--- src/rtl/add_pkg.sv ---
// Shared types for the multi-cycle adder/subtractor: operation select and FSM states.
package add_pkg;

  typedef enum logic {
    OP_ADD = 1'b0,
    OP_SUB = 1'b1
  } op_e;

  typedef enum logic [1:0] {
    S_IDLE = 2'd0,
    S_BUSY = 2'd1,
    S_DONE = 2'd2
  } state_e;

endpackage

--- src/rtl/chunk_adder.sv ---
// Combinational CHUNK-bit ripple adder; also exposes the carry into the top bit
// so the caller can derive signed overflow on the final chunk.
module chunk_adder #(
  parameter int CHUNK = 8
) (
  input  logic [CHUNK-1:0] a,
  input  logic [CHUNK-1:0] b,
  input  logic             cin,
  output logic [CHUNK-1:0] s,
  output logic             cout,
  output logic             c_msb
);

  logic [CHUNK:0] c_s;

  assign c_s[0] = cin;

  for (genvar i = 0; i < CHUNK; i++) begin : g_bit
    assign s[i]       = a[i] ^ b[i] ^ c_s[i];
    assign c_s[i + 1] = (a[i] & b[i]) | (c_s[i] & (a[i] ^ b[i]));
  end

  assign cout  = c_s[CHUNK];
  assign c_msb = c_s[CHUNK-1];

endmodule

--- src/rtl/multicycle_adder.sv ---
// Multi-cycle adder/subtractor: processes CHUNK bits per cycle LSB-first with a
// registered inter-chunk carry, valid/ready handshakes on input and output.
module multicycle_adder
  import add_pkg::*;
#(
  parameter int WIDTH = 32,
  parameter int CHUNK = 8
) (
  input  logic             clk,
  input  logic             rst,
  input  logic             in_valid,
  output logic             in_ready,
  input  logic             op,
  input  logic [WIDTH-1:0] a,
  input  logic [WIDTH-1:0] b,
  input  logic             cin,
  output logic             out_valid,
  input  logic             out_ready,
  output logic [WIDTH-1:0] sum,
  output logic             cout,
  output logic             ovf,
  output logic             busy
);

  localparam int NCHUNK = WIDTH / CHUNK;
  localparam int CW     = (NCHUNK > 1) ? $clog2(NCHUNK) : 1;
  localparam logic [CW-1:0] LAST = CW'(NCHUNK - 1);

  if (WIDTH % CHUNK != 0) begin : g_bad_width
    $error("multicycle_adder: WIDTH must be a multiple of CHUNK");
  end

  state_e           state_r, state_s;
  logic [WIDTH-1:0] a_r, b_r, sum_r;
  logic [CW-1:0]    cnt_r;
  logic             carry_r, cout_r, ovf_r;
  logic             in_ready_r, out_valid_r, busy_r;
  logic [31:0]      base_s;
  logic [CHUNK-1:0] s_chunk_s;
  logic             co_s, cm_s;

  assign base_s = 32'(cnt_r) * CHUNK;

  chunk_adder #(.CHUNK(CHUNK)) u_chunk (
    .a     (a_r[base_s +: CHUNK]),
    .b     (b_r[base_s +: CHUNK]),
    .cin   (carry_r),
    .s     (s_chunk_s),
    .cout  (co_s),
    .c_msb (cm_s)
  );

  // State register and registered handshake/status flags derived from the next state
  always_ff @(posedge clk) begin
    if (rst) begin
      state_r     <= S_IDLE;
      in_ready_r  <= 1'b1;
      out_valid_r <= 1'b0;
      busy_r      <= 1'b0;
    end else begin
      state_r     <= state_s;
      in_ready_r  <= (state_s == S_IDLE);
      out_valid_r <= (state_s == S_DONE);
      busy_r      <= (state_s != S_IDLE);
    end
  end

  // Next-state logic
  always_comb begin
    state_s = state_r;
    case (state_r)
      S_IDLE: begin
        if (in_valid) state_s = S_BUSY;
        else          state_s = S_IDLE;
      end
      S_BUSY: begin
        if (cnt_r == LAST) state_s = S_DONE;
        else               state_s = S_BUSY;
      end
      S_DONE: begin
        if (out_ready) state_s = S_IDLE;
        else           state_s = S_DONE;
      end
      default: state_s = S_IDLE;
    endcase
  end

  // Operand capture, per-chunk accumulation and final flag generation
  always_ff @(posedge clk) begin
    if (rst) begin
      a_r     <= '0;
      b_r     <= '0;
      sum_r   <= '0;
      cnt_r   <= '0;
      carry_r <= 1'b0;
      cout_r  <= 1'b0;
      ovf_r   <= 1'b0;
    end else begin
      case (state_r)
        S_IDLE: begin
          if (in_valid) begin
            a_r   <= a;
            cnt_r <= '0;
            // Subtraction is a + ~b + 1; the incoming cin is deliberately ignored
            if (op_e'(op) == OP_SUB) begin
              b_r     <= ~b;
              carry_r <= 1'b1;
            end else begin
              b_r     <= b;
              carry_r <= cin;
            end
          end
        end
        S_BUSY: begin
          sum_r[base_s +: CHUNK] <= s_chunk_s;
          carry_r                <= co_s;
          cnt_r                  <= cnt_r + 1'b1;
          if (cnt_r == LAST) begin
            cout_r <= co_s;
            ovf_r  <= cm_s ^ co_s;
          end
        end
        S_DONE:  cnt_r <= '0;
        default: cnt_r <= '0;
      endcase
    end
  end

  assign in_ready  = in_ready_r;
  assign out_valid = out_valid_r;
  assign busy      = busy_r;
  assign sum       = sum_r;
  assign cout      = cout_r;
  assign ovf       = ovf_r;

endmodule

--- config.mk ---
export PLATFORM = asap7
export DESIGN_NAME = multicycle_adder
export DESIGN_NICKNAME = d
export VERILOG_FILES = /design/src/rtl/add_pkg.sv /design/src/rtl/chunk_adder.sv /design/src/rtl/multicycle_adder.sv
export SDC_FILE = /design/constraint.sdc
export NUM_CORES = 1
export LEC_CHECK = 0
export BUFFER_PORTS_ARGS = -buffer_cell BUFx4_ASAP7_75t_R
export CAP_MARGIN = 20
export CELL_PAD_IN_SITES_DETAIL_PLACEMENT = 1
export CELL_PAD_IN_SITES_GLOBAL_PLACEMENT = 1
export CORE_ASPECT_RATIO = 0.8
export CORE_UTILIZATION = 45
export CORNER = TC
export DETAILED_ROUTE_END_ITERATION = 6
export MAX_ROUTING_LAYER = M5
export PLACE_DENSITY_LB_ADDON = 0.1
export SLEW_MARGIN = 25
export SYNTH_ARGS = -nofsm -noshare
export SYNTH_HDL_FRONTEND = slang
export SYNTH_SLANG_ARGS = --single-unit
--- constraint.sdc ---
# times in ps, capacitances in fF
create_clock -name clk -period 690 [get_ports clk]
set_input_delay 34.5 -clock clk [delete_from_list [all_inputs] [get_ports clk]]
set_output_delay 34.5 -clock clk [all_outputs]
set_load 1 [all_outputs]
## Yosys cells after proc, flatten, opt, wreduce, memory -nomap -nowiden

Cells that the tools add are included.

| storage, ports and cells | value |
|---|---|
| register bits after elaboration | 106 |
| bits in latches | 0 |
| bits in writable memories | 0 |
| memory bits (read-only) | 0 |
| bits of input ports | 70 |
| output and inout port bits | 37 |
| memories kept | 0 |

| cells by class | value |
|---|---|
| add/subtract/negate cells | 2 |
| multiply operators | 0 |
| divide/modulo/power cells | 0 |
| magnitude comparators | 0 |
| equality and inequality tests | 5 |
| shifts and indexed selects | 4 |
| multiplexer cells | 11 |
| bitwise logic cells | 42 |
| reduce and logical (&&, ||, !) cells | 7 |

Operators with widths:

| cell | count |
|---|---|
| variable part select 32 x 6 -> 8 bit | 2 |
| negator 5 -> 34 bit | 1 |
| variable shift 8 x 34 -> 32 bit (first input constant) | 1 |
| variable part select 8 x 34 -> 32 bit | 1 |
| bitwise mux 32 bit | 1 |
| two-way mux 32 bit | 1 |
| inverter 32 bit | 1 |
| XOR 1 bit | 17 |
| bitwise AND 1 bit | 16 |
| OR 1 bit | 8 |
| == test 2 bit (second input constant) | 3 |
| two-way mux 2 bit | 3 |
| case mux 2 bit (3 select lines) | 1 |
| AND reduction 2 bit | 3 |
| zero test 2 bit | 2 |
| case mux 2 bit (2 select lines) | 1 |
| nonzero test 2 bit | 2 |
| two-way mux 1 bit | 3 |
| adder 2 x 1 -> 2 bit (second input constant) | 1 |
| == test 2 x 1 -> 1 bit (second input constant) | 1 |
| inequality test 2 bit (second input constant) | 1 |
| case mux 1 bit (2 select lines) | 1 |

## Longest topological paths before layout

Gate-level depths: netlist of the first run.

| logic depth | value |
|---|---|
| depth in word-level cells | 19 |
| depth in mapped cells | 22 |
| mapped depth without buffers | 20 |

## Modules after synthesis

From an unflattened synthesis of the first run, not the netlist that was laid out.

| second synthesis, totals | value |
|---|---|
| cells, all modules | 574 |
| area, all modules | 78.688 um2 |

Modules (own cells, without submodules):

| module | instances | cells an instance | area each (um2) | seq. area each (um2) |
|---|---|---|---|---|
| multicycle_adder | 1 | 550 | 75.889 | 30.618 |
| chunk_adder | 1 | 24 | 2.799 | 0.000 |

## Worst setup path after synthesis of the first run

Ideal clock, no wire load.

| timing | value |
|---|---|
| path type | reg-to-reg |
| start point | reg cnt_r[1] |
| end point | reg sum_r[23] (netlist: sum[23]) |
| setup time | 20.4 ps |
| arrival | 572.3 ps |
| data required time | 669.6 ps |
| setup slack | 97.3 ps |
| stages on the path, launching flop included | 22 |
| path buffers | 2 |
| clock period less this slack | 592.7 ps |
| path through | DFFHQNx1 BUFx6f BUFx2 NAND2x1 OA211x2 NOR2x1 FAx1 FAx1 INVx1 FAx1 INVx1 FAx1 INVx1 FAx1 INVx1 FAx1 INVx1 FAx1 INVx1 FAx1 AND5x1 AOI211x1 |

| between the ends | value |
|---|---|
| word-level cells in the longest chain between the ends | 19 |

Ends and longest elaborated chain:

| element | line | text |
|---|---|---|
| start, declared | multicycle_adder.sv:35 | `logic [CW-1:0] cnt_r;` |
| start signal, assigned | multicycle_adder.sv:117 | `cnt_r <= cnt_r + 1'b1;` |
| variable part select 32 x 6 -> 8 bit (on tied branches) | multicycle_adder.sv:45, multicycle_adder.sv:46 |  |
| XOR 1 bit | chunk_adder.sv:19, chunk_adder.sv:20 |  |
| bitwise AND 1 bit | chunk_adder.sv:20 | `assign c_s[i + 1] = (a[i] & b[i]) \| (c_s[i] & (a[i] ^ b[i]));` |
| OR 1 bit | chunk_adder.sv:20 |  |
| bitwise AND 1 bit | chunk_adder.sv:20 |  |
| OR 1 bit | chunk_adder.sv:20 |  |
| bitwise AND 1 bit | chunk_adder.sv:20 |  |
| OR 1 bit | chunk_adder.sv:20 |  |
| (+3 left out) | -- |  |
| OR 1 bit | chunk_adder.sv:20 |  |
| bitwise AND 1 bit | chunk_adder.sv:20 |  |
| OR 1 bit | chunk_adder.sv:20 |  |
| bitwise AND 1 bit | chunk_adder.sv:20 |  |
| OR 1 bit | chunk_adder.sv:20 |  |
| XOR 1 bit | chunk_adder.sv:19 | `assign s[i] = a[i] ^ b[i] ^ c_s[i];` |
| variable part select 8 x 34 -> 32 bit | multicycle_adder.sv:115 | `sum_r[base_s +: CHUNK] <= s_chunk_s;` |
| bitwise mux 32 bit (*) | multicycle_adder.sv:115 |  |
| end signal, assigned by index | multicycle_adder.sv:115 |  |
| end, declared | multicycle_adder.sv:34 | `logic [WIDTH-1:0] a_r, b_r, sum_r;` |

Mark *: on every way between the ends. The rest lies on a longest branch, timed or not.
A chain may end at the register's enable or synchronous reset.

## Worst setup path after layout of the first run

| timing | value |
|---|---|
| start point | reg cnt_r[0] |
| end point | reg sum_r[23] (netlist: sum[23]) |

Same word-level chain as after synthesis.

==> run summary, run 1 <==
Drt first-iter violations: 170
Sequential area share after synthesis: 38.4%
Final setup fails: 0
Net Switching: 0.000112 W
Die footprint: 235 sq um
Drt pass-1 iters: 4
Unrepaired setup endpoints after global routing: false
Initial core utilization: 46.2%
YS warnings: 1
Area of the multi-input gates: 39.9 sq um
Top delay family on crit path: adder cells
Area grow syn2layout: 15.7%
Sum of negative setup slack: 0 ps
Fin nets: 758
Syn Nets: 657
Ports: 107
Commonest non-fill, non-tap cell in the layout: BUFx4
Post-cts gate resize count: 0
FMAX: 1.57 GHz
Slew of the pin with the lowest slew margin: 240 ps
Fillers: 1168
Total track usage: 11.7%
Storage cell area: 30.6 sq um
Vias in the first global route: 5051
Via density: 6.99
WL final: 1720 um
Drt wl/cell: 2.24 um
Startpoint Class: flip-flop
CTS tree: done
First-pass GRT wire length: 2680 um
Slew Limit Headroom: 25.0%
Total core area: 172 sq um
Power Dens Cells: 4270 mW/mm^2
Syn avg cell area: 0.138 sq um
Grt ovf: 0
Most frequent CP cell: FAx1
Seq cells post-synth: 105
Setup crit end kind: flip-flop
Crit-path cells: BUFx3 > OA211x2 > NOR2x1 > FAx1 > FAx1 > INVx1 > FAx1 > INVx1 > FAx1 > INVx1 > FAx1 > INVx1 > FAx1 > INVx1 > FAx1 > INVx1 > FAx1 > AND5x1 > AOI211x1
Internal power: 0.000282 W
Share of cells above drive strength 1: 44.8%
WHS: 4.54 ps
Clk_skew: 4.30 ps
Distinct cells, synth: 27
Synthesized instance count: 579
Critical path type: reg -> reg
Num CTS Buffers: 9
Slowest stage delay, CP: 86 ps
Via count: 5378
Worst skew pair latency: 67 ps
Hpwl dp: 1230 um
R2R depth: 19
IO buf count: 106
# rows: 43
Combinational share of power: 24.2%
Seq pwr share: 52.1%
DIE WIDTH: 16.9 um
Mapped Area: 79.7 sq um
Largest net degree at the start of global routing: 75
CTS clk-pin slew, worst paths: 29 ps
Leak: 81.8 nW
Worst hold path class: in -> reg
Final min period: 637 ps
MaxCap Viol Count: 0
Clock Power Share: 23.7%
Arr. time, crit path: 692 ps
Final period util: 92.3%
CTS HTree Levels: 3
Diode count: 0
Final Max Tran Viols: 0
Switching share of power: 28.4%
Worst VDD drop: 1.78 mV
Clock Path Buffers: 2
TritonCTS Sinks: 105
Util after Layout: 53.5%
Most frequent cells in the layout: BUFx4, DFFHQNx1, OA211x2, NAND2x1, INVx1
Worst path required time: 745 ps
Slowest CP cell: FAx1
Crit-path max FO: 37
CTS root buf: BUFx4
Outcome: completed
Cell count along the critical path: 19
DRC: 0
ANT nets after route: 0
GPL Wtd Cong: 0.607
Hold path cells: 3
Die Y: 13.9 um
Crit path buffers/inverters: 7
Final Hold Fails: 0
[metrics by stage]
stage / cells / total power (W) / setup slack, ps / instance area, sq um
2_1_floorplan: 579 / 0.000284 / 97.3 / 79.7
3_3_place_gp: 720 / 0.000303 / 64.7 / 87.7
3_5_place_dp: 720 / 0.000304 / 58.9 / 87.7
4_1_cts: 734 / 0.000392 / 56.0 / 89.2
5_1_grt: 769 / 0.000406 / 20.6 / 92.2
6_report: 769 / 0.000394 / 53.2 / 92.2
[final timing paths]
path,startpoint,end,slack (ps)
max,cnt_r[0]$_SDFFE_PP0P_,sum[23]$_SDFFE_PP0P_,53
min,out_ready,state_r[1]$_SDFF_PP0_,5
min reg2reg,sum[27]$_SDFFE_PP0P_,sum[27]$_SDFFE_PP0P_,58
max reg2reg,cnt_r[0]$_SDFFE_PP0P_,sum[23]$_SDFFE_PP0P_,53
[layout make-up]
class / count / area share, %
tap: 86 / 2.72
clock buffer: 12 / 1.47
clock inverter: 2 / 0.158
inverter: 74 / 3.59
multi-input combinational: 344 / 43.3
sequential: 105 / 33.2
timing repair buffer: 146 / 15.6
[worst min-delay path, delay by kind of cell]
| family | cells | cell delay [ps] |
|---|---|---|
| compound gates | 1 | 11 |
| buf+inv | 1 | 19 |
| simple gates | 1 | 22 |
[synth_stat cells]
cell type | instances | area (sq um)
BUFx6f | 3 | 0.437
AO21x1 | 24 | 2.10
INVx2 | 1 | 0.0583
AOI21x1 | 4 | 0.467
INVx1 | 72 | 3.15
OA211x2 | 91 | 10.6
AO32x1 | 1 | 0.117
XNOR2x2 | 1 | 0.160
NAND3x2 | 1 | 0.292
BUFx2 | 33 | 2.41
XOR2x2 | 33 | 5.29
OR3x1 | 4 | 0.350
AND5x1 | 8 | 0.933
AOI211x1 | 27 | 4.72
AND2x4 | 1 | 0.146
BUFx3 | 11 | 0.962
BUFx4f | 2 | 0.233
NAND2x1 | 86 | 7.52
OAI21x1 | 15 | 1.75
OR4x1 | 3 | 0.306
BUFx12f | 7 | 1.84
INVx4 | 1 | 0.0875
OR2x2 | 15 | 1.31
FAx1 | 8 | 1.63
AND4x1 | 18 | 1.84
NOR2x1 | 4 | 0.350
DFFHQNx1 | 105 | 30.6
[metal layers]
| layer | up-vias | global-route usage, % | routed length, um |
|---|---|---|---|
| M7 | - | - | 0 |
| M4 | 57 | 2.44 | 100 |
| M2 | 2937 | 23.9 | 811 |
| M6 | 0 | - | 0 |
| M3 | 237 | 15.6 | 765 |
| M5 | 0 | 2.16 | 45 |
| M1 | 2147 | - | - |
[power by group through the flow]
stage | logic (W) | clock network (W) | registers, W
floorplan | 0.0000736 | 0 | 0.000210
global route | 0.000100 | 0.0000998 | 0.000206
detailed placement | 0.0000908 | 0 | 0.000213
finish | 0.0000951 | 0.0000935 | 0.000205
CTS | 0.0000912 | 0.0000949 | 0.000205
global placement | 0.0000902 | 0 | 0.000213
[cell families after synthesis]
| group | Yosys count | share of synthesized area (%) |
|---|---|---|
| compound gates | 162 | 24.8 |
| simple gates | 140 | 16.4 |
| buf+inv | 130 | 11.5 |
| flops | 105 | 38.4 |
| xor+xnor | 34 | 6.84 |
| fa+ha+maj | 8 | 2.05 |
[registers in the layout, summed over array words and instances, names as in the netlist]
register and count:
a_r 32, b_r 32, sum 32, cnt_r 2, state_r 2, busy 1, carry_r 1, cout 1
in_ready 1, ovf 1
[repair_timing]
item / CTS / global route
hold endpoints to repair: 0 / 33
setup buffers: 0 / 0
hold buffers: 0 / 33
Power figures use the tool's default switching activity.
==> inputs of run 2 (changes only) <==
CORE_MARGIN = 1.2   (was default)
CORE_UTILIZATION = 49   (was 45)
clock period = 800 ps   (was 690 ps; I/O delays follow)
==> run 2 against run 1 <==
Net effect:
- register-to-register slack improved by 43 ps
- routed wire length decreased by 1.7%
- sequential power decreased by 13%
- die area decreased by 2.0%
- critical endpoint unchanged
- power decreased by 5.2%
- final cell count decreased by 4.6%
- via count decreased by 0.78%
- combinational power decreased by 18%
- cell area decreased by 1.6%
- clock skew increased by 1.2 ps
==> run summary, run 2 (same netlist as run 1, synthesis figures left out) <==
Outcome: completed
Worst path required time: 852 ps
Leak: 81.3 nW
Arr. time, crit path: 757 ps
Slowest CP cell: DFFHQNx1
Most frequent cells in the layout: BUFx4, DFFHQNx1, OA211x2, NAND2x1, INVx1
Area grow syn2layout: 13.9%
Total core area: 157 sq um
Diode count: 0
Fillers: 1055
Setup crit end kind: flip-flop
Fin nets: 725
Power Dens Cells: 4110 mW/mm^2
Final min period: 704 ps
GPL Wtd Cong: 0.614
First-pass GRT wire length: 2670 um
Setup Buffers After CTS: 0
Crit-path max FO: 18
Final setup margin: 95.9 ps
Final Hold Fails: 0
DRC: 0
Via count: 5336
Routing usage on M4: 2.91%
Unrepaired setup endpoints after global routing: false
Die Y: 13.8 um
IO buf count: 106
Final setup fails: 0
Crit-path cells: INVx1 > OA211x2 > NOR2x1 > FAx1 > FAx1 > INVx1 > FAx1 > INVx1 > FAx1 > INVx1 > FAx1 > INVx1 > FAx1 > INVx1 > FAx1 > INVx1 > FAx1 > AND5x1 > AOI211x1
CTS HTree Levels: 3
Slew Limit Headroom: 33.6%
Grt M3 use: 15.5%
Post-cts gate resize count: 0
FMAX: 1.42 GHz
DIE WIDTH: 16.7 um
Post-cts hold buffer count: 0
Worst hold path class: in -> reg
Num CTS Buffers: 9
MaxCap Viol Count: 0
CTS clk-pin slew, worst paths: 33 ps
Final period util: 88.0%
Clock Path Buffers: 2
Worst skew pair latency: 69 ps
Critical path type: reg -> reg
Drt wl/cell: 2.31 um
Largest net degree at the start of global routing: 85
Via density: 7.27
CTS tree: done
Storage cell area: 30.6 sq um
Total track usage: 11.6%
Initial core utilization: 50.7%
Worst VDD drop: 1.61 mV
Final Max Tran Viols: 0
Slowest stage delay, CP: 101 ps
Setup WS pre-CTS: 101 ps
WL final: 1690 um
Drt first-iter violations: 142
Sum of negative setup slack: 0 ps
R2R depth: 19
WHS: 5.01 ps
Drt pass-1 iters: 4
Area of the multi-input gates: 39.9 sq um
Share of cells above drive strength 1: 42.2%
Vias in the first global route: 5014
Ports: 107
Hpwl dp: 1220 um
ANT nets after route: 0
Grt ovf: 0
TritonCTS Sinks: 105
Slew of the pin with the lowest slew margin: 212 ps
Most frequent CP cell: FAx1
Startpoint Class: flip-flop
Most Crowded Layer GR: M2
M2 GRT Util: 23.1%
Hold path cells: 2
Commonest non-fill, non-tap cell in the layout: BUFx4
Flop-to-flop setup slack: 96 ps
Die footprint: 230 sq um
Clk_skew: 5.53 ps
CTS root buf: BUFx4
# rows: 41
run 2: cell count changes in the layout (fill, tap and decap cells not counted), sizes merged:
cell,change
BUF,-31
run 2: final cells by class:
type                            count  area share, %
Inverter                           74           3.65
Multi-Input combinational cell    344           44.0
Sequential cell                   105           33.7
Clock buffer                       14           2.67
Timing Repair Buffer              113           13.1
Clock inverter                      2          0.241
Tap cell                           82           2.63
run 2: routing by layer:
layer	vias up	wire, um	share of wire, %
M7	-	0	0
M6	0	0	0
M5	0	54	3.2
M4	60	136	8.0
M3	300	742	44
M2	2893	761	45
M1	2083	-	-
run 2: power breakdown:
part | leakage [nW] | switching (W) | internal, W
clock | 3.71 | 0.0000547 | 0.0000627
sequential | 23.6 | 0.00000996 | 0.000168
combinational | 53.9 | 0.0000365 | 0.0000417
total | 81.3 | 0.000101 | 0.000272
run 2: stage by stage:
step	utilization, %	total power (W)	instances	area (sq um)
final	57.7	0.000373	734	90.8
after global routing	57.7	0.000384	734	90.8
after CTS	57.3	0.000374	732	90.1
after detailed placement	55.7	0.000262	716	87.5
after floorplan	-	0.000245	579	79.7
after global placement	55.7	0.000261	716	87.5
run 2: final timing paths:
path                                            start                   end
worst min register to register   sum[28]$_SDFFE_PP0P_  sum[28]$_SDFFE_PP0P_
worst min-delay path                            a[25]  a_r[25]$_SDFFE_PP0P_
worst max-delay path            cnt_r[0]$_SDFFE_PP0P_  sum[23]$_SDFFE_PP0P_
worst max register to register  cnt_r[0]$_SDFFE_PP0P_  sum[23]$_SDFFE_PP0P_
run 2: critical path: cells and delay by family (launching register included):
family | cells | cell delay, ps
fa+ha+maj | 8 | 257
flops | 1 | 101
simple gates | 2 | 67
compound gates | 2 | 83
buf+inv | 7 | 178
==> inputs of run 3 (changes only) <==
CORE_UTILIZATION = 40   (was 49)
RECOVER_POWER = 50   (was default)
==> run 3 against run 2 <==
Net effect:
- routed wire length is 4.5% higher
- global-route usage is 1.3 points lower
- cell area hardly changed
- critical path depth up 1
- sequential cell count is the same
- count of clock-buffer cells in the layout unchanged
- sequential power hardly changed
- sequential share of layout area hardly changed
- critical endpoint unchanged
==> run summary, run 3 (same netlist as run 1, synthesis figures left out) <==
Final Hold Fails: 0
DIE WIDTH: 18.2 um
ANT nets after route: 0
Vias in the first global route: 5037
Worst skew pair latency: 67 ps
Largest net degree at the start of global routing: 75
Final setup fails: 0
Outcome: completed
WHS: 7.43 ps
Crit-path max FO: 55
FMAX: 1.43 GHz
Crit-path cells: BUFx2 > NAND2x1 > OA211x2 > NOR2x1 > FAx1 > FAx1 > INVx1 > FAx1 > INVx1 > FAx1 > INVx1 > FAx1 > INVx1 > FAx1 > INVx1 > FAx1 > INVx1 > FAx1 > AND5x1 > AOI211x1
Num CTS Buffers: 9
Clock Path Buffers: 2
Total core area: 195 sq um
TritonCTS Sinks: 105
Initial core utilization: 40.8%
Final min period: 699 ps
Die footprint: 273 sq um
Slowest CP cell: BUFx2
Critical path type: reg -> reg
Sum of negative setup slack: 0 ps
DRC: 0
Area grow syn2layout: 13.8%
Ports: 107
Most frequent CP cell: FAx1
Startpoint Class: flip-flop
Diode count: 0
Share of cells above drive strength 1: 41.9%
Worst hold path class: in -> reg
Arr. time, crit path: 751 ps
MaxCap Viol Count: 0
CTS HTree Levels: 3
Hold path cells: 2
M3 wire length: 773 um
Post-cts gate resize count: 0
Slew Limit Headroom: 6.52%
Slowest stage delay, CP: 104 ps
Clk_skew: 4.99 ps
Fin nets: 725
Worst hold start: a[7]
CTS root buf: BUFx4
Worst path required time: 852 ps
Power Dens Cells: 4060 mW/mm^2
Placed Instances: 726
M4 WL post-DR: 113 um
Via density: 7.08
Flop-to-flop setup slack: 101 ps
Die Y: 15.0 um
WL final: 1770 um
IO buf count: 106
Leak: 80.5 nW
Slew of the pin with the lowest slew margin: 299 ps
CTS clk-pin slew, worst paths: 30 ps
Drt wl/cell: 2.38 um
Final period util: 87.4%
Setup crit end kind: flip-flop
Wire length on M2: 822 um
Final Max Tran Viols: 0
CTS tree: done
Drt pass-1 iters: 4
First-pass GRT wire length: 2760 um
Hold Path Sink: a_r[7]$_SDFFE_PP0P_
R2R Path End: sum[23]$_SDFFE_PP0P_
Total track usage: 10.3%
# rows: 46
Setup Buffers After CTS: 0
Non-filler instance count after layout: 743
Post-cts hold buffer count: 0
Via count: 5259
R2r startpoint: cnt_r[1]$_SDFFE_PP0P_
Worst VDD drop: 1.49 mV
Most frequent cells in the layout: BUFx4, DFFHQNx1, OA211x2, NAND2x1, INVx1
Hpwl dp: 1280 um
Grt ovf: 0
GPL Wtd Cong: 0.546
Commonest non-fill, non-tap cell in the layout: BUFx4
Drt first-iter violations: 162
Unrepaired setup endpoints after global routing: false
R2R depth: 20
[run 3: cell types whose count changed in the layout (fill, tap and decap cells not counted), moves of 2 or more]
cell / delta
BUFx10: +3
BUFx12f: +2
BUFx16f: -2
BUFx2: +3
BUFx3: -4
[run 3: per-stage QoR]
step	power, W	instance area, sq um	util, %	worst slack (ps)
2_1_floorplan	0.000245	79.7	-	207
3_3_place_gp	0.000262	87.8	45.0	137
3_5_place_dp	0.000262	87.8	45.0	124
4_1_cts	0.000370	90.3	46.2	116
5_1_grt	0.000380	90.7	46.5	62.8
6_report	0.000369	90.7	46.5	101
[run 3: worst max path at each step]
stage	depth (start not counted)	end	slack [ps]	start
floorplan	21	sum[23]$_SDFFE_PP0P_	207	cnt_r[1]$_SDFFE_PP0P_
global placement	19	sum[23]$_SDFFE_PP0P_	137	cnt_r[0]$_SDFFE_PP0P_
detailed placement	19	sum[23]$_SDFFE_PP0P_	124	cnt_r[0]$_SDFFE_PP0P_
CTS	19	sum[23]$_SDFFE_PP0P_	116	cnt_r[0]$_SDFFE_PP0P_
finish	20	sum[23]$_SDFFE_PP0P_	101	cnt_r[1]$_SDFFE_PP0P_
global route	20	sum[23]$_SDFFE_PP0P_	63	cnt_r[1]$_SDFFE_PP0P_
[run 3: final cells by class]
| cell class | count | area, sq um |
|---|---|---|
| fillers | 1198 | 104 |
| multi-input cells | 344 | 39.9 |
| flip-flops and latches | 105 | 30.6 |
| repair buffers | 113 | 11.7 |
| inverters | 74 | 3.30 |
| well taps | 92 | 2.68 |
| clock buffers | 14 | 2.41 |
| clock inverters | 1 | 0.0729 |
[run 3: metal layers]
metal / up-vias / global-route usage, % / part of all wire, %
M7: - / - / 0
M6: 0 / - / 0
M5: 0 / 2.23 / 3.4
M4: 64 / 2.46 / 6.4
M3: 223 / 14.0 / 44
M2: 2890 / 20.4 / 46
M1: 2082 / - / -
[run 3: worst max-delay path, delay by kind of cell, from the launching register on]
| kind | cells | cell delay (ps) |
|---|---|---|
| DFF | 1 | 61 |
| adders and majority gates | 8 | 258 |
| buffers and inverters | 7 | 213 |
| AOI/OAI and AO/OA | 2 | 59 |
| and+or+nand+nor | 3 | 84 |
[run 3: report_power, final]
group	total, W	internal, W	switching (W)	leakage, nW
Combinational	0.0000796	0.0000422	0.0000373	53.4
Clock	0.000112	0.0000613	0.0000510	3.50
Sequential	0.000177	0.000168	0.00000882	23.6
Total	0.000369	0.000271	0.0000971	80.5
